Note: the PDK is modified. The flow below ran on IHP SG13G2 with a modified .lib file, in which the cells' delays, pin capacitances and power were randomly rescaled. The results are therefore not those of the original IHP SG13G2. The other PDK files (.lef, .gds, wire RC) are unchanged.

`config.mk`:
```
export PLATFORM = ihp-sg13g2
export DESIGN_NAME = pipe_stage_reg
export DESIGN_NICKNAME = d
export VERILOG_FILES = /design/src/rtl/pipe_stage_reg.sv
export SDC_FILE = /design/constraint.sdc
export NUM_CORES = 1
export LEC_CHECK = 0
export ABC_AREA = 1
export BUFFER_PORTS_ARGS = -buffer_cell sg13g2_buf_4
export CAP_MARGIN = 20
export CORE_UTILIZATION = 35
export CTS_BUF_LIST = sg13g2_buf_4 sg13g2_buf_8 sg13g2_buf_16
export CTS_CLUSTER_DIAMETER = 100
export CTS_CLUSTER_SIZE = 5
export DETAILED_ROUTE_END_ITERATION = 16
export LIB_FILES = /design/modified/sg13g2_stdcell_typ_1p20V_25C.lib
export PLACE_DENSITY_LB_ADDON = 0.3
export SLEW_MARGIN = 20
export SYNTH_ARGS = -nofsm -noshare
export SYNTH_HDL_FRONTEND = slang
export SYNTH_SLANG_ARGS = --single-unit
```
`constraint.sdc`:
```
create_clock -name clk -period 1.9 [get_ports clk]
set_input_delay 0.38 -clock clk [delete_from_list [all_inputs] [get_ports clk]]
set_output_delay 0.38 -clock clk [all_outputs]
set_load 0.005 [all_outputs]
```
`src/rtl/pipe_stage_reg.sv`:
```
// Pipeline stage register with a valid/ready handshake on an opaque DW-bit payload.
// SKID=1 gives a two-entry skid buffer with registered in_ready; SKID=0 a single register.
module pipe_stage_reg #(
  parameter int DW    = 80,
  parameter bit SKID  = 1'b1,
  parameter int CNT_W = 16
) (
  input  logic             clk,
  input  logic             rst_n,
  input  logic             flush,
  input  logic             in_valid,
  output logic             in_ready,
  input  logic [DW-1:0]    in_data,
  output logic             out_valid,
  input  logic             out_ready,
  output logic [DW-1:0]    out_data,
  input  logic             clr_cnt,
  output logic [CNT_W-1:0] stall_cnt
);

  localparam logic [CNT_W-1:0] CNT_MAX = '1;

  typedef enum logic [1:0] {
    EMPTY = 2'd0,
    HALF  = 2'd1,
    FULL  = 2'd2
  } state_t;

  // Counts cycles in which a valid payload is held back by downstream.
  always_ff @(posedge clk or negedge rst_n) begin
    if (!rst_n) begin
      stall_cnt <= '0;
    end else if (clr_cnt) begin
      stall_cnt <= '0;
    end else if (out_valid && !out_ready && (stall_cnt != CNT_MAX)) begin
      stall_cnt <= stall_cnt + CNT_W'(1);
    end
  end

  if (SKID) begin : g_skid
    state_t        state;
    logic          inReadyQ;
    logic [DW-1:0] skidData;
    logic          inXfer;

    assign inXfer   = in_valid & inReadyQ;
    // NOTE: in_ready comes from a flop (it is ~skid_valid), so out_ready never reaches it combinationally.
    assign in_ready = inReadyQ;

    always_ff @(posedge clk or negedge rst_n) begin
      if (!rst_n) begin
        state     <= EMPTY;
        out_valid <= 1'b0;
        inReadyQ  <= 1'b1;
        // NOTE: payload registers are reset as well so out_data reads 0, not X, after reset.
        out_data  <= '0;
        skidData  <= '0;
      end else if (flush) begin
        state     <= EMPTY;
        out_valid <= 1'b0;
        inReadyQ  <= 1'b1;
      end else begin
        case (state)
          EMPTY: begin
            if (inXfer) begin
              out_data  <= in_data;
              out_valid <= 1'b1;
              state     <= HALF;
            end
          end
          HALF: begin
            if (inXfer && out_ready) begin
              out_data <= in_data;
            end else if (inXfer) begin
              skidData <= in_data;
              inReadyQ <= 1'b0;
              state    <= FULL;
            end else if (out_ready) begin
              out_valid <= 1'b0;
              state     <= EMPTY;
            end
          end
          FULL: begin
            // Input is never accepted here; in_ready rises on the cycle after the drain.
            if (out_ready) begin
              out_data <= skidData;
              inReadyQ <= 1'b1;
              state    <= HALF;
            end
          end
          default: begin
            state     <= EMPTY;
            out_valid <= 1'b0;
            inReadyQ  <= 1'b1;
          end
        endcase
      end
    end
  end else begin : g_single
    assign in_ready = ~out_valid | out_ready;

    always_ff @(posedge clk or negedge rst_n) begin
      if (!rst_n) begin
        out_valid <= 1'b0;
        out_data  <= '0;
      end else if (flush) begin
        out_valid <= 1'b0;
      end else if (in_valid && in_ready) begin
        out_data  <= in_data;
        out_valid <= 1'b1;
      end else if (out_ready) begin
        out_valid <= 1'b0;
      end
    end
  end

endmodule
```
`ihp-sg13g2_excerpts/config.mk`:
```
# Excerpt of ihp-sg13g2/config.mk
# A value set with ?= is a default, which the design's own settings replace.
export DONT_USE_CELLS += \
sg13g2_lgcp_1 \
sg13g2_sighold \
sg13g2_slgcp_1 \
sg13g2_dfrbp_2
export CORE_MARGIN ?= 17.5
export PLACE_DENSITY ?= 0.65
export MIN_ROUTING_LAYER    ?= Metal2
export MAX_ROUTING_LAYER    ?= Metal5
```
`ihp-sg13g2_excerpts/tech.lef`:
```
# Excerpt of ihp-sg13g2/lef/sg13g2_tech.lef
LAYER Metal2
  TYPE ROUTING ;
  DIRECTION VERTICAL ;
  PITCH 0.48 ;
  WIDTH 0.20 ;
END Metal2
LAYER Metal3
  TYPE ROUTING ;
  DIRECTION HORIZONTAL ;
  PITCH 0.42 ;
  WIDTH 0.20 ;
END Metal3
LAYER Metal4
  TYPE ROUTING ;
  DIRECTION VERTICAL ;
  PITCH 0.48 ;
  WIDTH 0.20 ;
END Metal4
LAYER Metal5
  TYPE ROUTING ;
  DIRECTION HORIZONTAL ;
  PITCH 0.42 ;
  WIDTH 0.20 ;
END Metal5
# Excerpt of ihp-sg13g2/lef/sg13g2_stdcell.lef
SITE CoreSite
  CLASS CORE ;
  SIZE 0.48 BY 3.78 ;
END CoreSite
```
`ihp-sg13g2_excerpts/setRC.tcl`:
```
# Excerpt of ihp-sg13g2/setRC.tcl
# Resistance in kohm and capacitance in pF, per um of wire. Final timing uses extracted values instead.
set_layer_rc -layer Metal2 -resistance 2.53519E-03 -capacitance 1.69121E-04
set_layer_rc -layer Metal3 -resistance 1.54329E-03 -capacitance 1.82832E-04
set_layer_rc -layer Metal4 -resistance 6.31424E-04 -capacitance 1.66454E-04
set_layer_rc -layer Metal5 -resistance 6.84051E-04 -capacitance 8.57431E-05
set_wire_rc -signal -resistance 2.07259E-03 -capacitance 1.73072E-04
set_wire_rc -clock -resistance 2.48603E-03 -capacitance 1.44812E-04
```
`ihp-sg13g2_excerpts/modified/cells.lib`:
```
/* modified .lib: these are not the original PDK's values */
/* An excerpt, not the whole library; the values are the modified ones that the flow read. It holds,
   for a selection of cell families, the type with the most total area after synthesis. Some cells
   of the worst setup path after layout are included. Delay tables are given for some arcs of that
   path, cut to the rows and columns near its slews and loads. The other tables are samples, cut to
   their first index points. Other cells, attributes and tables are omitted. */
/* /design/modified/sg13g2_stdcell_typ_1p20V_25C.lib (modified) */
library (sg13g2_stdcell_typ_1p20V_25C) {
  delay_model : table_lookup;
  capacitive_load_unit (1,pf);
  leakage_power_unit : "1pW";
  time_unit : "1ns";
  voltage_unit : "1V";
  input_threshold_pct_fall : 50;
  input_threshold_pct_rise : 50;
  nom_voltage : 1.2;
  output_threshold_pct_fall : 50;
  output_threshold_pct_rise : 50;
  slew_lower_threshold_pct_fall : 20;
  slew_lower_threshold_pct_rise : 20;
  slew_upper_threshold_pct_fall : 80;
  slew_upper_threshold_pct_rise : 80;
  power_lut_template (POWER_7x7ds1) {
    variable_1 : input_transition_time;
    variable_2 : total_output_net_capacitance;
  }
  lu_table_template (TIMING_DELAY_7x7ds1) {
    variable_1 : input_net_transition;
    variable_2 : total_output_net_capacitance;
  }
  power_lut_template (passive_POWER_7x1ds1) {
    variable_1 : input_transition_time;
  }
  cell (sg13g2_a21oi_1) {
    area : 9.072;
    cell_leakage_power : 73.2653;
    pin (Y) {
      direction : "output";
      function : "!((A1*A2)+B1)";
      timing () {
        related_pin : "A1";
        timing_sense : negative_unate;
        timing_type : combinational;
        cell_rise (TIMING_DELAY_7x7ds1) {
          index_1 ("0.0186, 0.0966, 0.174");
          index_2 ("0.001, 0.0234");
          values ( \
            "0.0445647, 0.169768", \
            "0.0690154, 0.200604", \
            "0.0823998, 0.226529" \
          );
        }
      }
    }
    pin (A1) {
      direction : "input";
      capacitance : 0.00334545;
      rise_capacitance : 0.00331437;
      fall_capacitance : 0.00337653;
    }
    pin (A2) {
      direction : "input";
      capacitance : 0.00338493;
      rise_capacitance : 0.00343636;
      fall_capacitance : 0.00333351;
    }
    pin (B1) {
      direction : "input";
      capacitance : 0.0031949;
      rise_capacitance : 0.00327317;
      fall_capacitance : 0.00311665;
    }
  }
  cell (sg13g2_and3_1) {
    area : 12.7008;
    cell_leakage_power : 67.4645;
    pin (X) {
      direction : "output";
      function : "(A*B*C)";
      timing () {
        related_pin : "A";
        timing_sense : positive_unate;
        timing_type : combinational;
        cell_rise (TIMING_DELAY_7x7ds1) {
          index_1 ("0.0186, 0.0966, 0.174");
          index_2 ("0.001, 0.0234, 0.039");
          values ( \
            "0.0764153, 0.140682, 0.17805", \
            "0.103445, 0.168145, 0.205759", \
            "0.123122, 0.189127, 0.226759" \
          );
        }
      }
    }
    pin (A) {
      direction : "input";
      capacitance : 0.00235822;
      rise_capacitance : 0.0023516;
      fall_capacitance : 0.00236483;
    }
    pin (B) {
      direction : "input";
      capacitance : 0.0023384;
      rise_capacitance : 0.00237757;
      fall_capacitance : 0.00229923;
    }
    pin (C) {
      direction : "input";
      capacitance : 0.00234591;
      rise_capacitance : 0.00239625;
      fall_capacitance : 0.00229557;
    }
  }
  cell (sg13g2_buf_1) {
    area : 7.2576;
    cell_leakage_power : 55.1585;
    pin (X) {
      direction : "output";
      function : "A";
    }
    pin (A) {
      direction : "input";
      capacitance : 0.00224076;
      rise_capacitance : 0.0022698;
      fall_capacitance : 0.00221171;
    }
  }
  cell (sg13g2_buf_4) {
    area : 14.5152;
    pin (X) {
      direction : "output";
      function : "A";
      timing () {
        related_pin : "A";
        timing_sense : positive_unate;
        timing_type : combinational;
        cell_fall (TIMING_DELAY_7x7ds1) {
          index_1 ("0.0186, 0.0966, 0.174");
          index_2 ("0.001, 0.0936");
          values ( \
            "0.0655668, 0.132978", \
            "0.104837, 0.173308", \
            "0.130751, 0.201412" \
          );
        }
      }
    }
    pin (A) {
      direction : "input";
      capacitance : 0.00366513;
      rise_capacitance : 0.00382061;
      fall_capacitance : 0.00350966;
    }
  }
  cell (sg13g2_dfrbpq_1) {
    area : 48.9888;
    cell_leakage_power : 306.31;
    pin (Q) {
      direction : "output";
      function : "IQ";
    }
    pin (CLK) {
      direction : "input";
      capacitance : 0.00243732;
      rise_capacitance : 0.00261303;
      fall_capacitance : 0.00223232;
      internal_power () {
        rise_power (passive_POWER_7x1ds1) {
          index_1 ("0.0186, 0.0966, 0.174");
          values ( \
            "0.0145818, 0.0140719, 0.0141067" \
          );
        }
      }
    }
    pin (D) {
      direction : "input";
      capacitance : 0.00124927;
      rise_capacitance : 0.00124039;
      fall_capacitance : 0.00125815;
    }
    pin (RESET_B) {
      direction : "input";
      capacitance : 0.00447626;
      rise_capacitance : 0.004485;
      fall_capacitance : 0.00446897;
    }
    ff (IQ,IQN) {
      clear : "RESET_B'";
      clocked_on : "CLK";
      next_state : "D";
    }
  }
  cell (sg13g2_dfrbpq_2) {
    area : 50.8032;
    pin (Q) {
      direction : "output";
      function : "IQ";
      timing () {
        related_pin : "CLK";
        timing_sense : non_unate;
        timing_type : rising_edge;
        cell_rise (TIMING_DELAY_7x7ds1) {
          index_1 ("0.0186, 0.0966");
          index_2 ("0.001, 0.0468");
          values ( \
            "0.216048, 0.308626", \
            "0.264486, 0.357053" \
          );
        }
      }
    }
    pin (CLK) {
      direction : "input";
      capacitance : 0.00244557;
      rise_capacitance : 0.00262158;
      fall_capacitance : 0.00224022;
    }
    pin (D) {
      direction : "input";
      capacitance : 0.00125249;
      rise_capacitance : 0.00124373;
      fall_capacitance : 0.00126125;
    }
    pin (RESET_B) {
      direction : "input";
      capacitance : 0.00451503;
      rise_capacitance : 0.00452415;
      fall_capacitance : 0.00450744;
    }
    ff (IQ,IQN) {
      clear : "RESET_B'";
      clocked_on : "CLK";
      next_state : "D";
    }
  }
  cell (sg13g2_inv_1) {
    area : 5.4432;
    cell_leakage_power : 23.3112;
    pin (Y) {
      direction : "output";
      function : "!(A)";
      timing () {
        related_pin : "A";
        timing_sense : negative_unate;
        timing_type : combinational;
        cell_rise (TIMING_DELAY_7x7ds1) {
          index_1 ("0.0186, 0.0966, 0.174");
          index_2 ("0.001, 0.0234, 0.039");
          values ( \
            "0.0143953, 0.0594278, 0.0896959", \
            "0.0278834, 0.0891653, 0.120639", \
            "0.0346215, 0.112721, 0.147866" \
          );
        }
      }
    }
    pin (A) {
      direction : "input";
      capacitance : 0.00326889;
      rise_capacitance : 0.00332789;
      fall_capacitance : 0.00320991;
    }
  }
  cell (sg13g2_mux2_1) {
    area : 18.144;
    cell_leakage_power : 86.2186;
    pin (X) {
      direction : "output";
      function : "(!S*A0)+(S*A1)";
      timing () {
        related_pin : "A0";
        timing_sense : positive_unate;
        timing_type : combinational;
        cell_rise (TIMING_DELAY_7x7ds1) {
          index_1 ("0.0186, 0.0966, 0.174");
          index_2 ("0.001, 0.0234, 0.039");
          values ( \
            "0.0575442, 0.108982, 0.141314", \
            "0.0834113, 0.135091, 0.167494", \
            "0.101014, 0.153344, 0.185851" \
          );
        }
      }
      internal_power () {
        related_pin : "S";
        rise_power (POWER_7x7ds1) {
          index_1 ("0.0186, 0.0966, 0.174");
          index_2 ("0.001, 0.0234, 0.039");
          values ( \
            "0.0106198, 0.0110651, 0.0110973", \
            "0.010513, 0.0109357, 0.011004", \
            "0.0104764, 0.0108163, 0.0108884" \
          );
        }
      }
    }
    pin (A0) {
      direction : "input";
      capacitance : 0.00236347;
      rise_capacitance : 0.00239956;
      fall_capacitance : 0.00232737;
    }
    pin (A1) {
      direction : "input";
      capacitance : 0.00245192;
      rise_capacitance : 0.00248787;
      fall_capacitance : 0.00241597;
    }
    pin (S) {
      direction : "input";
      capacitance : 0.00429276;
      rise_capacitance : 0.0043321;
      fall_capacitance : 0.00425343;
    }
  }
  cell (sg13g2_nand2_1) {
    area : 7.2576;
    cell_leakage_power : 29.2484;
    pin (Y) {
      direction : "output";
      function : "!(A*B)";
      timing () {
        related_pin : "A";
        timing_sense : negative_unate;
        timing_type : combinational;
        cell_rise (TIMING_DELAY_7x7ds1) {
          index_1 ("0.0186, 0.0966");
          index_2 ("0.001, 0.0234");
          values ( \
            "0.01772, 0.067751", \
            "0.0340904, 0.10102" \
          );
        }
      }
    }
    pin (A) {
      direction : "input";
      capacitance : 0.00282821;
      rise_capacitance : 0.00286909;
      fall_capacitance : 0.00278734;
    }
    pin (B) {
      direction : "input";
      capacitance : 0.00291856;
      rise_capacitance : 0.00303411;
      fall_capacitance : 0.002803;
    }
  }
  cell (sg13g2_nand2_2) {
    area : 10.8864;
    pin (Y) {
      direction : "output";
      function : "!(A*B)";
      timing () {
        related_pin : "A";
        timing_sense : negative_unate;
        timing_type : combinational;
        cell_fall (TIMING_DELAY_7x7ds1) {
          index_1 ("0.0186, 0.0966");
          index_2 ("0.001, 0.0468, 0.078");
          values ( \
            "0.021652, 0.10022, 0.152088", \
            "0.0379581, 0.13251, 0.185009" \
          );
        }
      }
    }
    pin (A) {
      direction : "input";
      capacitance : 0.00547979;
      rise_capacitance : 0.00557054;
      fall_capacitance : 0.00538905;
    }
    pin (B) {
      direction : "input";
      capacitance : 0.00559887;
      rise_capacitance : 0.00583326;
      fall_capacitance : 0.00536447;
    }
  }
  cell (sg13g2_nor2_1) {
    area : 7.2576;
    cell_leakage_power : 58.8757;
    pin (Y) {
      direction : "output";
      function : "!(A+B)";
    }
    pin (A) {
      direction : "input";
      capacitance : 0.00304068;
      rise_capacitance : 0.00301218;
      fall_capacitance : 0.00306918;
    }
    pin (B) {
      direction : "input";
      capacitance : 0.00291906;
      rise_capacitance : 0.00299277;
      fall_capacitance : 0.00284534;
    }
  }
  cell (sg13g2_nor3_2) {
    area : 16.3296;
    pin (Y) {
      direction : "output";
      function : "!(A+B+C)";
      timing () {
        related_pin : "C";
        timing_sense : negative_unate;
        timing_type : combinational;
        cell_rise (TIMING_DELAY_7x7ds1) {
          index_1 ("0.0966, 0.174, 0.3294");
          index_2 ("0.001, 0.0468");
          values ( \
            "0.0604888, 0.24607", \
            "0.0728983, 0.2727", \
            "0.0899476, 0.324343" \
          );
        }
      }
    }
    pin (A) {
      direction : "input";
      capacitance : 0.00575969;
      rise_capacitance : 0.00569391;
      fall_capacitance : 0.00582547;
    }
    pin (B) {
      direction : "input";
      capacitance : 0.0057518;
      rise_capacitance : 0.00575015;
      fall_capacitance : 0.00575344;
    }
    pin (C) {
      direction : "input";
      capacitance : 0.00557185;
      rise_capacitance : 0.00574315;
      fall_capacitance : 0.00540054;
    }
  }
  cell (sg13g2_o21ai_1) {
    area : 9.072;
    cell_leakage_power : 51.9224;
    pin (Y) {
      direction : "output";
      function : "!((A1+A2)*B1)";
      timing () {
        related_pin : "A1";
        timing_sense : negative_unate;
        timing_type : combinational;
        cell_rise (TIMING_DELAY_7x7ds1) {
          index_1 ("0.0186, 0.0966");
          index_2 ("0.001, 0.0234, 0.039");
          values ( \
            "0.0481259, 0.161011, 0.238308", \
            "0.0686508, 0.184343, 0.261844" \
          );
        }
      }
      internal_power () {
        related_pin : "B1";
        rise_power (POWER_7x7ds1) {
          index_1 ("0.0186, 0.0966");
          index_2 ("0.001, 0.0234, 0.039");
          values ( \
            "0.00141543, 0.00184466, 0.00183829", \
            "0.00128725, 0.0016474, 0.00167997" \
          );
        }
      }
    }
    pin (A1) {
      direction : "input";
      capacitance : 0.00343898;
      rise_capacitance : 0.00353346;
      fall_capacitance : 0.0033445;
    }
    pin (A2) {
      direction : "input";
      capacitance : 0.00340741;
      rise_capacitance : 0.00359809;
      fall_capacitance : 0.00321673;
    }
    pin (B1) {
      direction : "input";
      capacitance : 0.00327382;
      rise_capacitance : 0.00336561;
      fall_capacitance : 0.00318203;
    }
  }
}
```
Results with the modified .lib:
Word level (Yosys, flattened, before mapping)
Index checks and enable logic that the tools add are counted.

Add/sub/neg operators: 1. $mul: 0. Div/mod/pow operators: 0. $lt $le $gt $ge: 0. Equality and inequality tests: 15. Shift-type cells: 0. Muxes and demuxes: 24. Bitwise gates (word level): 3. Reductions and logical operators: 12.

Operators with widths (count): two-way mux 80 bit (3); case mux 80 bit (3 select lines) (1); two-way mux 16 bit (2); != test 3 bit, second input constant (6); adder 16 x 1 -> 16 bit, second input constant (1); != test 16 bit, second input constant (1); two-way mux 2 bit (6); AND reduction 4 bit (3); != test 2 bit, second input constant (5); AND reduction 5 bit (2); two-way mux 1 bit (9); case mux 1 bit (3 select lines) (2); case mux 2 bit (3 select lines) (1); != test 4 bit, second input constant (1); logical AND 1 bit (3); nonzero test 3 bit (1); equality test 2 x 1 -> 1 bit, second input constant (1); equality test 2 bit, second input constant (1); zero test 2 bit (1); NOT 1 bit (2); nonzero test 2 bit (1); bitwise AND 1 bit (1); zero test 1 bit (1).

Bits in registers: 180. Bits in latches: 0. RAM bits: 0. Memory bits (read-only): 0. Output and inout bits: 98. Logic and storage cells: 61. Memories kept: 0.

Logic depth before layout (Yosys ltp)
Depth after elaboration: 5. Depth in mapped cells: 14.

Worst setup path before layout
Ideal clock, no wire load.

Path kind: register to register. Start: reg stall_cnt[0]. End: reg stall_cnt[13]. Library setup time: 0.150 ns. Data arrival time: 1.404 ns. Required time: 1.750 ns. Slack: 0.346 ns. Cell stages (with the launch flop): 15. Cell sequence: dfrbpq_1 -> buf_8 -> nand3_1 -> buf_4 -> nor3_2 -> nand4_1 -> nor2b_2 -> nand4_1 -> nor2b_2 -> nand4_1 -> nand2_2 -> nand2_2 -> buf_8 -> nand2_2 -> nand2_2.

Cells in the longest elaborated chain, start to end: 3.

RTL lines: start: declaration (line 18) `output logic [CNT_W-1:0] stall_cnt`; start signal: assignment (line 36) `stall_cnt <= stall_cnt + CNT_W'(1);`; adder 16 x 1 -> 16 bit / != test 16 bit (equally long branches) (line 36, 35); two-way mux 16 bit / logical AND 1 bit (equally long branches) (line 35) `end else if (out_valid && !out_ready && (stall_cnt != CNT_MAX)) begin`; two-way mux 16 bit / nonzero test 2 bit (equally long branches).

Parallel ways exist; a longest one is shown, timed or not. The select of a mux whose other input is x is not followed. A chain may end at the register's enable or synchronous reset.

Final worst setup path
Start: reg stall_cnt[1]. End: reg stall_cnt[2].

Same word-level chain as after synthesis.

Cells and area after synthesis, for the excerpt's cell types
Cells by type: dfrbpq_1 (count 180, total area 8818.0 µm²); mux2_1 (count 80, total area 1451.5 µm²); o21ai_1 (count 131, total area 1188.4 µm²); nand2_1 (count 129, total area 936.2 µm²); inv_1 (count 101, total area 549.8 µm²); a21oi_1 (count 52, total area 471.7 µm²); nor2_1 (count 56, total area 406.4 µm²); buf_1 (count 47, total area 341.1 µm²); nand2_2 (count 22, total area 239.5 µm²); and3_1 (count 4, total area 50.8 µm²); nor3_2 (count 1, total area 16.3 µm²); buf_4 (count 1, total area 14.5 µm²); types not in the excerpt (9) (count 44, total area 466.3 µm²); total (count 848, total area 14950.7 µm²).

Worst setup path after layout, arc by arc
With extracted wires. A load is pins plus wire; the timer also models wire resistance, so a delay can differ from the table's value at that load.

Path kind: register to register. Clock arrival at the launching flip-flop: 0.3936 ns.

Arc by arc: dfrbpq_2 (arc CLK->Q, edge in and out rise->rise, wire delay to the input 0.0000 ns, input transition 0.0294 ns, load capacitance 0.0274 pF, arc delay 0.2760 ns, arrival at the output 0.6697 ns); nand3_1 (arc B->Y, edge in and out rise->fall, wire delay to the input 0.0001 ns, input transition 0.0862 ns, load capacitance 0.0164 pF, arc delay 0.1357 ns, arrival at the output 0.8055 ns); nor3_2 (arc C->Y, edge in and out fall->rise, wire delay to the input 0.0002 ns, input transition 0.1224 ns, load capacitance 0.0165 pF, arc delay 0.1290 ns, arrival at the output 0.9347 ns); nand4_1 (arc A->Y, edge in and out rise->fall, wire delay to the input 0.0002 ns, input transition 0.1258 ns, load capacitance 0.0121 pF, arc delay 0.1448 ns, arrival at the output 1.0797 ns); nor2b_2 (arc A->Y, edge in and out fall->rise, wire delay to the input 0.0001 ns, input transition 0.1381 ns, load capacitance 0.0194 pF, arc delay 0.1063 ns, arrival at the output 1.1861 ns); nand4_1 (arc A->Y, edge in and out rise->fall, wire delay to the input 0.0003 ns, input transition 0.0958 ns, load capacitance 0.0134 pF, arc delay 0.1453 ns, arrival at the output 1.3317 ns); nor2b_2 (arc A->Y, edge in and out fall->rise, wire delay to the input 0.0001 ns, input transition 0.1455 ns, load capacitance 0.0151 pF, arc delay 0.0946 ns, arrival at the output 1.4264 ns); nand4_1 (arc A->Y, edge in and out rise->fall, wire delay to the input 0.0001 ns, input transition 0.0824 ns, load capacitance 0.0095 pF, arc delay 0.1159 ns, arrival at the output 1.5423 ns); nand2_2 (arc A->Y, edge in and out fall->rise, wire delay to the input 0.0001 ns, input transition 0.1166 ns, load capacitance 0.0244 pF, arc delay 0.0706 ns, arrival at the output 1.6130 ns); nand2_2 (arc A->Y, edge in and out rise->fall, wire delay to the input 0.0003 ns, input transition 0.0583 ns, load capacitance 0.0479 pF, arc delay 0.1183 ns, arrival at the output 1.7316 ns); buf_4 (arc A->X, edge in and out fall->fall, wire delay to the input 0.0002 ns, input transition 0.1173 ns, load capacitance 0.0444 pF, arc delay 0.1438 ns, arrival at the output 1.8755 ns); nand2_1 (arc A->Y, edge in and out fall->rise, wire delay to the input 0.0008 ns, input transition 0.0522 ns, load capacitance 0.0046 pF, arc delay 0.0341 ns, arrival at the output 1.9104 ns); nand2_1 (arc A->Y, edge in and out rise->fall, wire delay to the input 0.0000 ns, input transition 0.0270 ns, load capacitance 0.0021 pF, arc delay 0.0292 ns, arrival at the output 1.9396 ns).

Data arrival time: 1.9396 ns. Required time: 2.1485 ns. Slack: 0.2088 ns.

Results with the modified .lib:
==> results.md <==
Routing:
- After the first detailed-routing iteration, the DRC count stood at 322.
- Before antenna repair, the detailed router went through 5 iterations.
- Dividing the detail-routed via count by the number of cells gives 5.49.
- For this block, the via count after detailed routing is 6,418.
- The remaining design rule violation count is 0.
- Summed over all layers, the routed wires come to 29.5 mm.
- Dividing the detail-routed wire length by the instance count gives 25.2 um.
- The remaining antenna violation count after routing is 0.

Clock tree:
- The number of levels in the clock H-tree is 5.
- The tree is rooted in a buf_8.
- TritonCTS built the clock tree.
- The clock-pin slew on the worst setup and hold paths is 0.03 ns.
- The CTS buffer count is 49.
- No sink is reached through more buffers than the 3 on the longest clock path.
- The clock drives 180 sinks.
- Clock latency on the worst-skew pair, taken at its later pin, is 0.40 ns.

GRT:
- In the global route stage, overall resource usage came out at 6.81%.
- The total congestion overflow is 0.
- The Metal4 global-route usage is 0.0523%.
- For this run, global-route usage on Metal3 was measured as 11.3%.
- The number of global-route vias before repair is 6,890.
- The initial antenna violation count is 0.
- The largest net degree at the start of global routing is 17.
- The first global-routing pass estimated 46.3 mm of wire.
- The global routing stage identified its most utilized layer as Metal2.
- The Metal2 usage is 16.4%.

Power and ir drop:
- The internal power of the cells totals 0.0127 W.
- The analysis attributes to net switching a power of 0.00254 W.
- The fraction of power consumed by the clock network is 20.7%.
- Power spread over the standard cell area amounts to 771 nW/um2.
- IR analysis of the VDD net gives a maximum drop of 8.53 mV.
- The analysis attributes to cell leakage a power of 589 nW.
- Of the total power, the share spent switching nets is 16.7%.
- Sequential cells account for 64.7% of the total power.
- Combinational logic is responsible for 14.5% of the overall power.

Worst setup path:
- STA classifies the critical path endpoint as a register.
- The required time of the worst setup path is 2.15 ns.
- The endpoint arrival time on the critical path is 1.94 ns.
- The most critical setup path has its startpoint at stall_cnt[1].
- The cell with the most instances on the worst path is nand4_1.
- The register-to-register setup slack is 0.21 ns.
- The signal on the critical path passes through nand3_1 > nor3_2 > nand4_1 > nor2b_2 > nand4_1 > nor2b_2 > nand4_1 > nand2_2 > nand2_2 > buf_4 > nand2_1 > nand2_1.
- The sort of element at the start of the critical path is a register.
- The category of cells accounting for the largest share of critical-path delay is simple AND/OR/NAND/NOR gates.
- The number of buffers and inverters on the critical path is 1.
- The delay of the slowest critical-path stage is 0.28 ns.
- For this design, the slowest cell found on the critical path is dfrbpq_2.
- The worst setup path is of the reg -> reg kind.
- Along the worst path, the maximum fanout reaches 8.
- The source of the worst register-to-register timing path is stall_cnt[1].

Yosys:
- The synthesized netlist occupies a cell area of 15,000 um2.
- The cell taking the most area after synthesis is dfrbpq_1.
- Ranked by instance count, the synthesized netlist is headed by dfrbpq_1, o21ai_1, nand2_1, inv_1, mux2_1.
- The count of unique library cells instantiated by Yosys is 21.
- By instance count, the leading cell after synthesis is dfrbpq_1.
- Sequential cells were found to cover 59.0% of the synthesized design area.
- The average size of a mapped cell is 17.6 um2.
- The most instantiated flip-flop cell in the synthesis netlist is dfrbpq_1.
- The gate count of the mapped netlist is 848.
- Sorting the synthesized cells by area gives the leading types as dfrbpq_1, mux2_1, o21ai_1.
- The synthesized design contains 180 register bits.
- After synthesis, the largest area contributor takes up 59.0% of total cell area.
- The number of warning messages in the yosys log is 1.
- Synthesis produced a netlist with a net count of 934.

Final layout:
- After filler insertion, the fill cell instance count of the layout stands at 2,438.
- The area added between synthesis and finish is 32.1%.
- Cells fill 46.9% of the core in the end.
- The number of antenna diodes in the final layout is 0.
- The share of final-layout standard cells stronger than drive strength 1 is 23.4%.
- The final layout contains 1,245 nets.

Placement:
- The weighted congestion reported at the end of routability-driven placement is 0.511.
- The quantity of I/O buffers inserted on ports is 183.
- After legalization and detailed placement, the total HPWL measured 23.0 mm.

Worst hold path:
- The worst hold path begins at in_data[66].
- The class of the tightest hold or removal check is in -> reg.

Timing:
- Measured against its own limit, the worst slew margin works out to 91.0%.
- Setup violations remaining at the end of the flow were counted as 0.
- Timing would allow up to 591 MHz.
- The number of max-fanout violations in the final report is 1.
- Setup total negative slack on the finished layout was measured at 0 ns.
- On the final layout, the worst clock skew is 0.0158 ns.
- The worst path uses 89.0% of the clock period.
- Setup repair after global routing left no endpoint under its margin.
- The count of pins over their slew limit is 0.
- The time the worst path needs with I/O delays and setup is 1.69 ns.
- At the pin with the least slew margin, the transition time is 0.227 ns.
- The number of hold-slack violations in the final timing report is 0.

Die:
- The region available for standard cell placement spans 42,100 um2.
- The die covers 58,400 um2.
- The initial utilization of the core area, before any placement, comes to 35.5%.
- The total number of tap cells is 0.
- The die span in y is 242 um.
- The floorplan step set the die width to 242 um.
- 184 I/O pins were placed.
- The floorplan has 54 rows.

Run:
- The tool flagged a number of max-cap violations equal to 0.

Outcome:
- The run finished, with violations left.
- The checks that failed: fanout limit.
[placed cells by master, fill, tap and decap left out, types with 3 or more instances in the layout]
| master | instances |
|---|---|
| buf_4 | 186 |
| dfrbpq_1 | 179 |
| o21ai_1 | 131 |
| nand2_1 | 129 |
| inv_1 | 113 |
| buf_1 | 112 |
| mux2_1 | 80 |
| nor2_1 | 56 |
| a21oi_1 | 52 |
| buf_8 | 35 |
| nand3_1 | 24 |
| nand2_2 | 22 |
| buf_16 | 16 |
| buf_2 | 11 |
| nand4_1 | 4 |
| nor2b_1 | 4 |
| and3_1 | 4 |
| nor3_1 | 3 |
[metal layers]
metal / share of wire, % / vias to the layer above / wire length (um)
Metal1: - / 3538 / -
Metal2: 53 / 2830 / 15700
Metal3: 46 / 50 / 13500
Metal4: 0.88 / 0 / 258
Metal5: 0 / - / 0
[layout make-up]
class | instances | area (um2) | area share [%]
timing repair buffer | 311 | 3660 | 18.5
clock buffer | 49 | 1500 | 7.61
sequential | 180 | 8820 | 44.6
multi-input combinational | 516 | 5160 | 26.1
clock inverter | 12 | 65.3 | 0.331
inverter | 101 | 550 | 2.78
[power groups by stage]
stage                     logic [W]  clock network [W]  registers, W
final                       0.00221            0.00316       0.00986
after global routing        0.00247            0.00342       0.00997
after CTS                   0.00226            0.00323       0.00988
after detailed placement    0.00226                  0       0.00992
after global placement      0.00221                  0       0.00992
after floorplan             0.00112                  0       0.00980
[cells by family (layout without fill, tap and decap cells)]
family | after synthesis | count (layout) | share of synthesized area (%)
muxes | 80 | 80 | 9.71
DFF | 180 | 180 | 59.0
and+or+nand+nor | 252 | 252 | 13.6
buffers and inverters | 152 | 473 | 6.53
AOI/OAI and AO/OA | 184 | 184 | 11.2
[worst reg2reg max path, delay by kind of cell (launching register included)]
family / cells / stage delay [ns]
simple gates: 11 / 1.13
buf+inv: 1 / 0.14
flops: 1 / 0.28
[registers in the layout (all words and copies together) (netlist names)]
register / flops
g_skid.state: 2
out_data: 80
stall_cnt: 16
in_ready: 1
g_skid.skidData: 80
out_valid: 1
[final timing paths]
kind | end | cells after the start
max | stall_cnt[2] | 12
max reg2reg | stall_cnt[2] | 12
min in group asynchronous | out_data[44] | 1
min | g_skid.skidData[66] | 3
max in group asynchronous | g_skid.skidData[56] | 4
min reg2reg | g_skid.skidData[57] | 2
[stage by stage]
step                worst slack [ns]  power [W]  cells  cell area (um2)  hold slack, ns
floorplan                      0.346     0.0109    848            15000           0.304
global placement               0.162     0.0121   1104            18100           0.314
detailed placement             0.108     0.0122   1106            18200           0.317
CTS                           0.0894     0.0154   1167            19700           0.128
global route                 0.00438     0.0159   1169            19800          0.0798
finish                         0.209     0.0152   1169            19800           0.150
[timing repair]
item	CTS	global route
endpoints found under the setup margin	0	8
setup buffers	0	2
hold buffers	0	0
endpoints found under the hold margin	0	0
resized for setup	0	2
Power figures use the tool's default switching activity.
